## config.mk

```make
export PLATFORM = ihp-sg13g2
export DESIGN_NAME = key_filter
export DESIGN_NICKNAME = d
export VERILOG_FILES = /design/src/rtl/key_filter.sv
export SDC_FILE = /design/constraint.sdc
export NUM_CORES = 1
export LEC_CHECK = 0
export ABC_CLOCK_PERIOD_IN_PS = 2600
export BUFFER_PORTS_ARGS = -buffer_cell sg13g2_buf_2
export CORE_MARGIN = 20
export CORE_UTILIZATION = 35
export CTS_BUF_LIST = sg13g2_buf_4 sg13g2_buf_8
export DETAILED_ROUTE_END_ITERATION = 10
export PLACE_DENSITY = 0.59
export SYNTH_ARGS = -nofsm -noshare
export SYNTH_HDL_FRONTEND = slang
export SYNTH_SLANG_ARGS = --single-unit
```

## constraint.sdc

```tcl
create_clock -name sys_clk -period 2.6 [get_ports sys_clk]
set_clock_uncertainty 0.15 [all_clocks]
set_input_delay 0.26 -clock sys_clk [delete_from_list [all_inputs] [get_ports sys_clk]]
set_output_delay 0.26 -clock sys_clk [all_outputs]
set_load 0.005 [all_outputs]
```

## src/rtl/key_filter.sv

```systemverilog
// rtl/key_filter.sv - push-button synchroniser, debouncer and press/release/long-press event generator
module key_filter #(
    parameter bit KEY_ACTIVE_LOW = 1'b1,
    parameter int CNT_W          = 20,
    parameter int CNT_MAX        = 999_999,
    parameter int LONG_W         = 25,
    parameter int LONG_MAX       = 24_999_999
) (
    input  logic       sys_clk,
    input  logic       sys_rst_n,
    input  logic       key_in,
    output logic       key_state,
    output logic       key_flag,
    output logic       key_rel_flag,
    output logic       long_flag,
    output logic [7:0] press_cnt
);

    localparam logic              REL_LVL   = KEY_ACTIVE_LOW;
    localparam logic [CNT_W-1:0]  CNT_LIM   = CNT_W'(CNT_MAX);
    localparam logic [LONG_W-1:0] HOLD_LIM  = LONG_W'(LONG_MAX);
    localparam logic [LONG_W-1:0] HOLD_DONE = LONG_W'(LONG_MAX + 1);

    typedef enum logic [1:0] {IDLE, P_FILT, DOWN, R_FILT} state_t;

    state_t            state, state_nx;
    logic [CNT_W-1:0]  cnt, cnt_nx;
    logic [LONG_W-1:0] hold, hold_nx;
    logic              key_state_nx, key_flag_nx, key_rel_flag_nx, long_flag_nx;
    logic [7:0]        press_cnt_nx;
    logic              s1, s2;
    logic              pressed;

    // Synchroniser resets to the released level so reset never looks like a press.
    always_ff @(posedge sys_clk or negedge sys_rst_n) begin
        if (!sys_rst_n) begin
            s1 <= REL_LVL;
            s2 <= REL_LVL;
        end else begin
            s1 <= key_in;
            s2 <= s1;
        end
    end

    assign pressed = KEY_ACTIVE_LOW ? ~s2 : s2;

    always_ff @(posedge sys_clk or negedge sys_rst_n) begin
        if (!sys_rst_n) begin
            state        <= IDLE;
            cnt          <= '0;
            hold         <= '0;
            key_state    <= 1'b0;
            key_flag     <= 1'b0;
            key_rel_flag <= 1'b0;
            long_flag    <= 1'b0;
            press_cnt    <= '0;
        end else begin
            state        <= state_nx;
            cnt          <= cnt_nx;
            hold         <= hold_nx;
            key_state    <= key_state_nx;
            key_flag     <= key_flag_nx;
            key_rel_flag <= key_rel_flag_nx;
            long_flag    <= long_flag_nx;
            press_cnt    <= press_cnt_nx;
        end
    end

    always_comb begin
        state_nx        = state;
        cnt_nx          = cnt;
        hold_nx         = hold;
        key_state_nx    = key_state;
        key_flag_nx     = 1'b0;
        key_rel_flag_nx = 1'b0;
        long_flag_nx    = 1'b0;
        press_cnt_nx    = press_cnt;
        case (state)
            IDLE: begin
                if (pressed) begin
                    state_nx = P_FILT;
                    cnt_nx   = '0;
                end
            end
            P_FILT: begin
                if (!pressed) begin
                    state_nx = IDLE;
                    cnt_nx   = '0;
                end else if (cnt == CNT_LIM) begin
                    state_nx     = DOWN;
                    key_flag_nx  = 1'b1;
                    key_state_nx = 1'b1;
                    press_cnt_nx = press_cnt + 8'd1;
                    hold_nx      = '0;
                end else begin
                    cnt_nx = cnt + CNT_W'(1);
                end
            end
            DOWN: begin
                // hold parks at LONG_MAX+1 after firing, so long_flag fires once per press.
                if (!pressed) begin
                    state_nx = R_FILT;
                    cnt_nx   = '0;
                end else if (hold < HOLD_LIM) begin
                    hold_nx = hold + LONG_W'(1);
                end else if (hold == HOLD_LIM) begin
                    long_flag_nx = 1'b1;
                    hold_nx      = HOLD_DONE;
                end
            end
            R_FILT: begin
                if (pressed) begin
                    state_nx = DOWN;
                    cnt_nx   = '0;
                end else if (cnt == CNT_LIM) begin
                    state_nx        = IDLE;
                    key_rel_flag_nx = 1'b1;
                    key_state_nx    = 1'b0;
                    hold_nx         = '0;
                end else begin
                    cnt_nx = cnt + CNT_W'(1);
                end
            end
            default: state_nx = IDLE;
        endcase
    end

endmodule

```

==> metrics.cfg, run 1 <==
[routing]
postRouteAntennaNets = 0
wl_metal2_mm = 5.311
remaining_drc_errors = 0
viasPerCell = 6.706
dr_wl_metal4_um = 149
wl_per_cell_um = 24.43
drtIter0Drc = 115
vias = 2810
first_pass_iters = 4
metal3_length_mm = 4.774
postRouteWirelength_mm = 10.24

[placed_design]
pre_cts_ws_ps = 640.9
port_buffers = 14
dpl-instance-area_um2 = 6178
gp_congestion = 0.4536
dpl.hpwl_mm = 7.568

[synth]
postSynthAreaPerCell_um2 = 16.05
synth_top_area_cell = dfrbpq_1
synth.cell_area_um2 = 5988
yosys_warnings = 1
ys_types = 31
synthCells = 373
ys_ff_latch = 61
synth_area_leaders = dfrbpq_1 (50%), o21ai_1 (6.2%), nor2_1 (5.5%)
synth_seq_area_share_pct = 49.91
synth_top_area_share_pct = 49.91
synth_fp_nets = 376

[cells_and_area]
nNetsFinal = 421
drive_gt1_share_pct = 9.308
syn_to_final_growth_pct = 10.27
antenna_cells = 0
fin_util_pct = 40.54
final_area_um2 = 6603

[floorplan]
initial_core_util_pct = 36.76
io_pins = 15
num_rows = 33
chipHeight_um = 170.8
die_w_um = 170.8
nWellTaps = 0
die_area_um2 = 29170
core_area_um2 = 16290

[global_routing]
grt_pass1_wl_mm = 17.19
grt_max_degree = 17
antenna_found_initial = 0
grt.total_usage_pct = 5.147
grt_pass1_vias = 2896
grt_overflow = 0

[timing]
finalCriticalPeriod_ps = 1986
final.setup.tns_ps = 0
finalSetupViolCount = 0
grt_setup_unrepaired = false
slew_viol_final = 0
worstMarginPinSlew_ps = 370.4
finalHoldViolations = 0
maxClockFrequency_ghz = 0.5035
setup_slack_ps = 613.8
relSlewSlack_pct = 85.23
min_period_over_period_pct = 76.39
drv_fanout = 1

[clock_tree]
clock-sinks = 61
worstSkewPairLatency_ps = 330
htreeDepth = 4
post_cts_resized = 0
numCtsBuffers = 17
cts_setup_buffers = 0
cts-root-buf = buf_4
clk_pin_slew_worst_paths_ps = 30
postCtsHoldBufs = 1
cts_tree = built
cts_buffer_depth = 2

[worst_setup_path]
crit_type = flip-flop to flip-flop
crit_cells = 7
path_delay_family = simple AND/OR/NAND/NOR gates
cpMaxStageDelayCell = nand4_1
startpoint_type = flip-flop
cp_num_buf_inv = 1
cp.required_ps = 2640
critPathCaptureType = flip-flop
r2r_cells = 7
path_cells = nand4_1 -> nor3_2 -> nand3b_1 -> a21o_1 -> buf_1 -> nand2_1 -> o21ai_1
cp_max_fo = 7
worst_ep_arrival_time_ps = 2030
max_stage_delay_ps = 350

[power_and_ir_drop]
p_per_area_nw_per_um2 = 308.5
vdd_drop_max_v = 0.002767
p_total_w = 0.002037
p_leak_nw = 631.0

[status]
status = finished with violations
violations = fanout limit

[job]
max-cap-violations = 0

[min_path]
min_path_type = input pin to async pin

-- routing by layer --
layer	track usage (%)	share of wire (%)	up-vias
Metal5	0	0	-
Metal4	0	1.5	2
Metal3	8.196	47	39
Metal2	12.94	52	1320
Metal1	-	-	1449
-- logic make-up after synthesis --
kind of cell / Yosys count / share of synthesized area (%)
AO/OA/AOI/OAI: 71 / 11.75
AND/OR/NAND/NOR: 175 / 27.15
XOR/XNOR: 21 / 5.091
flip-flops: 61 / 49.91
multiplexers: 7 / 2.121
buffers and inverters: 38 / 3.970
-- power by group --
group	switching, W	total, W	internal [W]
combinational	0.0000235	0.0000320	0.00000849
clock	0.000262	0.000729	0.000466
sequential	0.00000360	0.00128	0.00127
-- synth_stat cells, drive strengths merged --
library cell and n:
or2 8, a221oi 5, nor4 10, nand3b 5, and4 3, xnor2 12
inv 30, or4 3, and2 9, a21oi 15, nand2 28, nor3 16
xor2 9, dfrbpq 61, nor2 46, buf 8, nor2b 4, nand3 21
a22oi 5, nand4 13, nand2b 3, mux2 7, and3 6, o21ai 41
a21o 5
-- cells in the final DEF, fill, tap and decap left out --
master         count
a21oi_1           14
or4_1              3
buf_1             19
a221oi_1           5
nor3_2             3
and3_1             6
and4_1             3
nand2b_1           3
nor2_2             1
a21oi_2            1
nor2_1            45
nor3_1            13
or2_1              8
nand2_1           28
nand3_1           21
mux2_1             7
xnor2_1           12
dlygate4sd3_1      1
and2_1             9
nand3b_1           5
inv_1             33
o21ai_1           41
a21o_1             5
buf_8             16
nor4_1             7
dfrbpq_1          61
buf_2             14
buf_4              1
nor4_2             3
nand4_1           13
xor2_1             9
nor2b_1            4
a22oi_1            5
-- registers in the layout (all words and copies together), names as in the netlist --
register / count
cnt: 20
hold: 25
key_flag: 1
key_rel_flag: 1
key_state: 1
long_flag: 1
press_cnt: 8
s1: 1
s2: 1
state: 2
-- worst paths after layout --
check	startpoint	slack (ps)	endpoint
max in group asynchronous	sys_rst_n	1770	hold[14]$_DFFE_PN0P_
min	sys_rst_n	20	hold[7]$_DFFE_PN0P_
max	hold[0]$_DFFE_PN0P_	610	hold[4]$_DFFE_PN0P_
min in group sys_clk	s1$_DFF_PN1_	50	s2$_DFF_PN1_
max reg2reg	hold[0]$_DFFE_PN0P_	610	hold[4]$_DFFE_PN0P_
min reg2reg	s1$_DFF_PN1_	50	s2$_DFF_PN1_
-- layout make-up --
class	instances	area, um^2
Fill cell	1023	9683
Sequential cell	61	2988
Multi-Input combinational cell	274	2762
Clock buffer	17	391.9
Timing Repair Buffer	34	281.2
Inverter	30	163.3
Clock inverter	3	16.33
-- per-stage QoR --
step / hold WS (ps) / instances
5_1_grt: 5.965 / 419
3_5_place_dp: 47.20 / 398
2_1_floorplan: 33.58 / 373
6_report: 20.75 / 419
3_3_place_gp: 47.00 / 398
4_1_cts: 16.40 / 419
Note: power is estimated with default switching activity, not from simulation.
==> run 2: changes to the inputs <==
ABC_CLOCK_PERIOD_IN_PS = 1900   (was 2600)
clock period = 1.9 ns   (was 2.6 ns; I/O delays follow)
==> run 2 against run 1 <==
  * The flow still finishes with violations (fanout limit)
  * Design area increased by 2.2%
  * Power increased by 38%
  * Die area unchanged
  * Wire length increased by 1.7%
  * Count of clock-buffer cells in the layout unchanged
  * Register-to-register slack got worse by 490 ps
  * Non-clock buffer count increased by 17
  * Sequential power increased by 37%
  * Sequential share of layout area decreased by 0.96 points
  * Via count increased by 2.5%
  * Hold slack improved by 21 ps
  * Clock power increased by 39%
  * Critical path type unchanged
  * Largest power group unchanged
==> metrics.cfg, run 2 (synthesis gave the netlist of run 1 again) <==
[cells_and_area]
regArea_um2 = 2988
syn_to_final_growth_pct = 12.67
fillers = 1002
final_cell_mix = dfrbpq_1 (61), nor2_1 (45), o21ai_1 (41), inv_1 (33), buf_1 (32)
mostFrequentLayoutCell = dfrbpq_1
largest_reg_flops = 25
regMostFlops = hold
multi_input_area_um2 = 2762
drive_gt1_share_pct = 9.633
nNetsFinal = 438
fin_util_pct = 41.42
final_area_um2 = 6746
antenna_cells = 0
reg_top3 = hold x25, cnt x20, press_cnt x8

[clock_tree]
clock-sinks = 61
numCtsBuffers = 17
htreeDepth = 4
cts-root-buf = buf_4
cts_tree = built
cts_buffer_depth = 2
worstSkewPairLatency_ps = 330
clk_pin_slew_worst_paths_ps = 30
post_cts_resized = 0

[timing]
drv_fanout = 1
finalSetupViolCount = 0
maxClockFrequency_ghz = 0.5626
finalHoldViolations = 0
final.setup.tns_ps = 0
setup_slack_ps = 122.5
finalCriticalPeriod_ps = 1777
worstMarginPinSlew_ps = 338.6
relSlewSlack_pct = 86.50
grt_setup_unrepaired = false
slew_viol_final = 0
min_period_over_period_pct = 93.55

[routing]
drtIter0Drc = 156
first_pass_iters = 4
postRouteWirelength_mm = 10.41
wl_per_cell_um = 23.86
viasPerCell = 6.608
postRouteAntennaNets = 0
vias = 2881
remaining_drc_errors = 0

[power_and_ir_drop]
p_per_area_nw_per_um2 = 415.2
p_leak_nw = 624.8
vdd_drop_max_v = 0.008280

[global_routing]
grt_max_degree = 17
grt_overflow = 0
grt_pass1_wl_mm = 17.24
antenna_found_initial = 0
grt_pass1_vias = 2862
grt.total_usage_pct = 5.192

[worst_setup_path]
critPathCaptureType = flip-flop
cp_max_fo = 6
crit_type = flip-flop to flip-flop
cp-startpoint = hold[11]$_DFFE_PN0P_
rr_startpoint = hold[11]$_DFFE_PN0P_
cp.required_ps = 1930
worst_ep_arrival_time_ps = 1810
reg2reg_slack_ps = 120
startpoint_type = flip-flop

[floorplan]
die_area_um2 = 29170
core_area_um2 = 16290
chipHeight_um = 170.8
io_pins = 15
die_w_um = 170.8
num_rows = 33
nWellTaps = 0
initial_core_util_pct = 36.76

[placed_design]
gp_congestion = 0.4652
pre_cts_ws_ps = 172.2
port_buffers = 14
dpl.hpwl_mm = 7.588
dpl-instance-area_um2 = 6281

[job]
max-cap-violations = 0

[min_path]
worstHoldStart = s1$_DFF_PN1_
min_path_type = flip-flop to flip-flop

[status]
status = finished with violations
violations = fanout limit

==> run 2: cell count changes in the layout (fill, tap and decap cells not counted), sizes merged <==
cell / change
buf: +16
dlygate4sd3: +1
==> run 2: power by group <==
part / internal, W / switching (W) / total (W)
combinational: 0.0000139 / 0.0000333 / 0.0000473
clock: 0.000638 / 0.000369 / 0.00101
sequential: 0.00174 / 0.00000514 / 0.00175
==> run 2: metal layers <==
layer   share of wire (%)  GRT usage (%)  routed length [um]  vias to the layer above
Metal1                  -              -                   -                     1481
Metal2                 52          12.87                5371                     1325
Metal3                 46          8.401                4808                       75
Metal4                2.2              0                 225                        0
Metal5                  0              0                   0                        -
==> run 2: per-stage QoR <==
step | std cells | power (W) | hold slack (ps)
finish | 436 | 0.002801 | 42.11
global route | 436 | 0.002881 | 47.17
CTS | 433 | 0.002822 | 43.33
detailed placement | 411 | 0.001808 | 34.22
global placement | 411 | 0.001807 | 35.97
floorplan | 373 | 0.001779 | 33.58
==> run 2: final cells by class <==
| class | instances | share of cell area [%] |
|---|---|---|
| Sequential cell | 61 | 44.30 |
| Multi-Input combinational cell | 274 | 40.94 |
| Timing Repair Buffer | 51 | 6.294 |
| Clock buffer | 17 | 5.810 |
| Inverter | 30 | 2.421 |
| Clock inverter | 3 | 0.2421 |
==> run 2: what timing repair did <==
action | 4_1_cts | 5_1_grt
hold buffers | 2 | 0
endpoints found under the hold margin | 3 | 0
endpoints found under the setup margin | 0 | 2
setup buffers | 0 | 3
==> run 2: path summary, 6_finish.rpt <==
kind,endpoint,cells past startpoint
setup / recovery,hold[2]$_DFFE_PN0P_,6
hold / removal,s2$_DFF_PN1_,0
setup reg to reg,hold[2]$_DFFE_PN0P_,6
hold reg to reg,s2$_DFF_PN1_,0
max in group asynchronous,hold[13]$_DFFE_PN0P_,4
min in group asynchronous,cnt[18]$_DFFE_PN0P_,2
==> run 2: critical path: stages (launching register included) <==
cell      delay, ps
dfrbpq_1        220
nand4_1         230
or2_1           160
a221oi_1        250
a21o_1          250
nand2_1         210
o21ai_1         160
==> run 3: changes to the inputs <==
GPL_TIMING_DRIVEN = 0   (was not set)
==> run 3 against run 2 <==
  * Sequential power about the same
  * Hold slack improved by 5.9 ps
  * Combinational power increased by 5.7%
  * The run still ends with fanout limit unresolved
  * Global-route usage increased by 0.23 points
  * Critical endpoint is now hold[8]$_DFFE_PN0P_
  * Power decreased by 0.30%
  * First-iteration DRC count increased by 5.1%
  * Maximum frequency increased by 1.1%
==> metrics.cfg, run 3 (synthesis gave the netlist of run 1 again) <==
[routing]
wl_per_cell_um = 24.66
wl_metal2_mm = 5.793
viasPerCell = 6.448
remaining_drc_errors = 0
top_layer = Metal4
metal3_length_mm = 4.816
vias = 2837
dr_wl_metal4_um = 241
first_pass_iters = 4
postRouteAntennaNets = 0
postRouteWirelength_mm = 10.85
drtIter0Drc = 164

[status]
violations = fanout limit
status = finished with violations

[floorplan]
chipHeight_um = 170.8
nWellTaps = 0
die_w_um = 170.8
die_area_um2 = 29170
core_area_um2 = 16290
num_rows = 33
io_pins = 15
initial_core_util_pct = 36.76

[cells_and_area]
nNetsFinal = 442
largest_reg_flops = 25
reg_top3 = hold x25, cnt x20, press_cnt x8
mostFrequentLayoutCell = dfrbpq_1
final_area_um2 = 6815
syn_to_final_growth_pct = 13.82
drive_gt1_share_pct = 11.82
final_cell_mix = dfrbpq_1 (61), nor2_1 (44), o21ai_1 (41), inv_1 (33), buf_1 (30)
antenna_cells = 0
regMostFlops = hold

[clock_tree]
clk_pin_slew_worst_paths_ps = 30
htreeDepth = 4
cts_buffer_depth = 2
numCtsBuffers = 17
worstSkewPairLatency_ps = 330
cts_tree = built
clock-sinks = 61
cts-root-buf = buf_4

[worst_setup_path]
cp_max_fo = 8
startpoint_type = flip-flop
cp.required_ps = 1960
crit_type = flip-flop to flip-flop
worst_ep_arrival_time_ps = 1820
critPathCaptureType = flip-flop

[global_routing]
grt.total_usage_pct = 5.418
grt_pass1_vias = 2916
antenna_found_initial = 0
grt_max_degree = 17
grt_pass1_wl_mm = 18.05
grt_overflow = 0

[placed_design]
dpl.hpwl_mm = 7.929
gp_congestion = 0.4592
port_buffers = 14
dpl-instance-area_um2 = 6238

[timing]
slew_viol_final = 0
finalSetupViolCount = 0
grt_setup_unrepaired = false
finalHoldViolations = 0
worstMarginPinSlew_ps = 326.9
relSlewSlack_pct = 86.96
drv_fanout = 1
final.setup.tns_ps = 0
finalCriticalPeriod_ps = 1759
maxClockFrequency_ghz = 0.5686
min_period_over_period_pct = 92.56

[job]
max-cap-violations = 0

[min_path]
min_path_type = flip-flop to flip-flop

[power_and_ir_drop]
p_per_area_nw_per_um2 = 409.8
p_leak_nw = 618.8
vdd_drop_max_v = 0.003262

run 3: cell type report:
class                   count  area, um^2
plain buffers               8       74.39
clock buffers              17       391.9
clock inverters             3       16.33
fillers                  1029        9471
inverters                  30       163.3
multi-input cells         274        2776
flip-flops and latches     61        2988
repair buffers             47       404.6
run 3: path summary, 6_finish.rpt:
check                             startpoint                    end  slack, ps  cells past startpoint
worst max-delay path            s2$_DFF_PN1_    hold[8]$_DFFE_PN0P_        140                      8
worst min-delay path            s1$_DFF_PN1_           s2$_DFF_PN1_         50                      0
worst max register to register  s2$_DFF_PN1_    hold[8]$_DFFE_PN0P_        140                      8
worst min register to register  s1$_DFF_PN1_           s2$_DFF_PN1_         50                      0
max in group asynchronous          sys_rst_n  key_state$_DFFE_PN0P_        680                      5
min in group asynchronous          sys_rst_n    hold[7]$_DFFE_PN0P_        100                      2
run 3: per-stage QoR:
step / util [%] / std cells / setup WS [ps] / power, W / hold slack [ps]
floorplan: - / 373 / 263.8 / 0.001779 / 33.58
global placement: 37.54 / 387 / -67.84 / 0.001802 / 34.83
detailed placement: 38.30 / 404 / -104.4 / 0.001810 / 40.51
CTS: 41.29 / 431 / 35.52 / 0.002817 / 50.72
global route: 41.84 / 440 / 18.29 / 0.002880 / 55.57
finish: 41.84 / 440 / 141.4 / 0.002793 / 48.00
run 3: worst max-delay path: stages, from the launching register on:
cell and delay [ps]:
dfrbpq_1 250, nand3b_1 240, nor4_1 190, and4_1 200, buf_4 100, buf_2 130, or2_1 140, nor2_1 110
a21o_1 130
run 3: metal layers:
metal	track usage, %	vias up
Metal2	13.96	1299
Metal5	0	-
Metal1	-	1486
Metal4	0	0
Metal3	8.365	52
run 3: what timing repair did:
action                                  4_1_cts  5_1_grt
setup buffers                                 6        9
hold buffers                                  1        0
endpoints found under the setup margin       22       24
endpoints found under the hold margin         1        0
pin swaps                                     3        5
gates resized for setup                       1        4
run 3: report_power, final:
group	total [W]	internal [W]	switching [W]
registers	0.00175	0.00174	0.00000445
clock network	0.000997	0.000638	0.000359
logic	0.0000500	0.0000140	0.0000360
total	0.00279	0.00239	0.000400
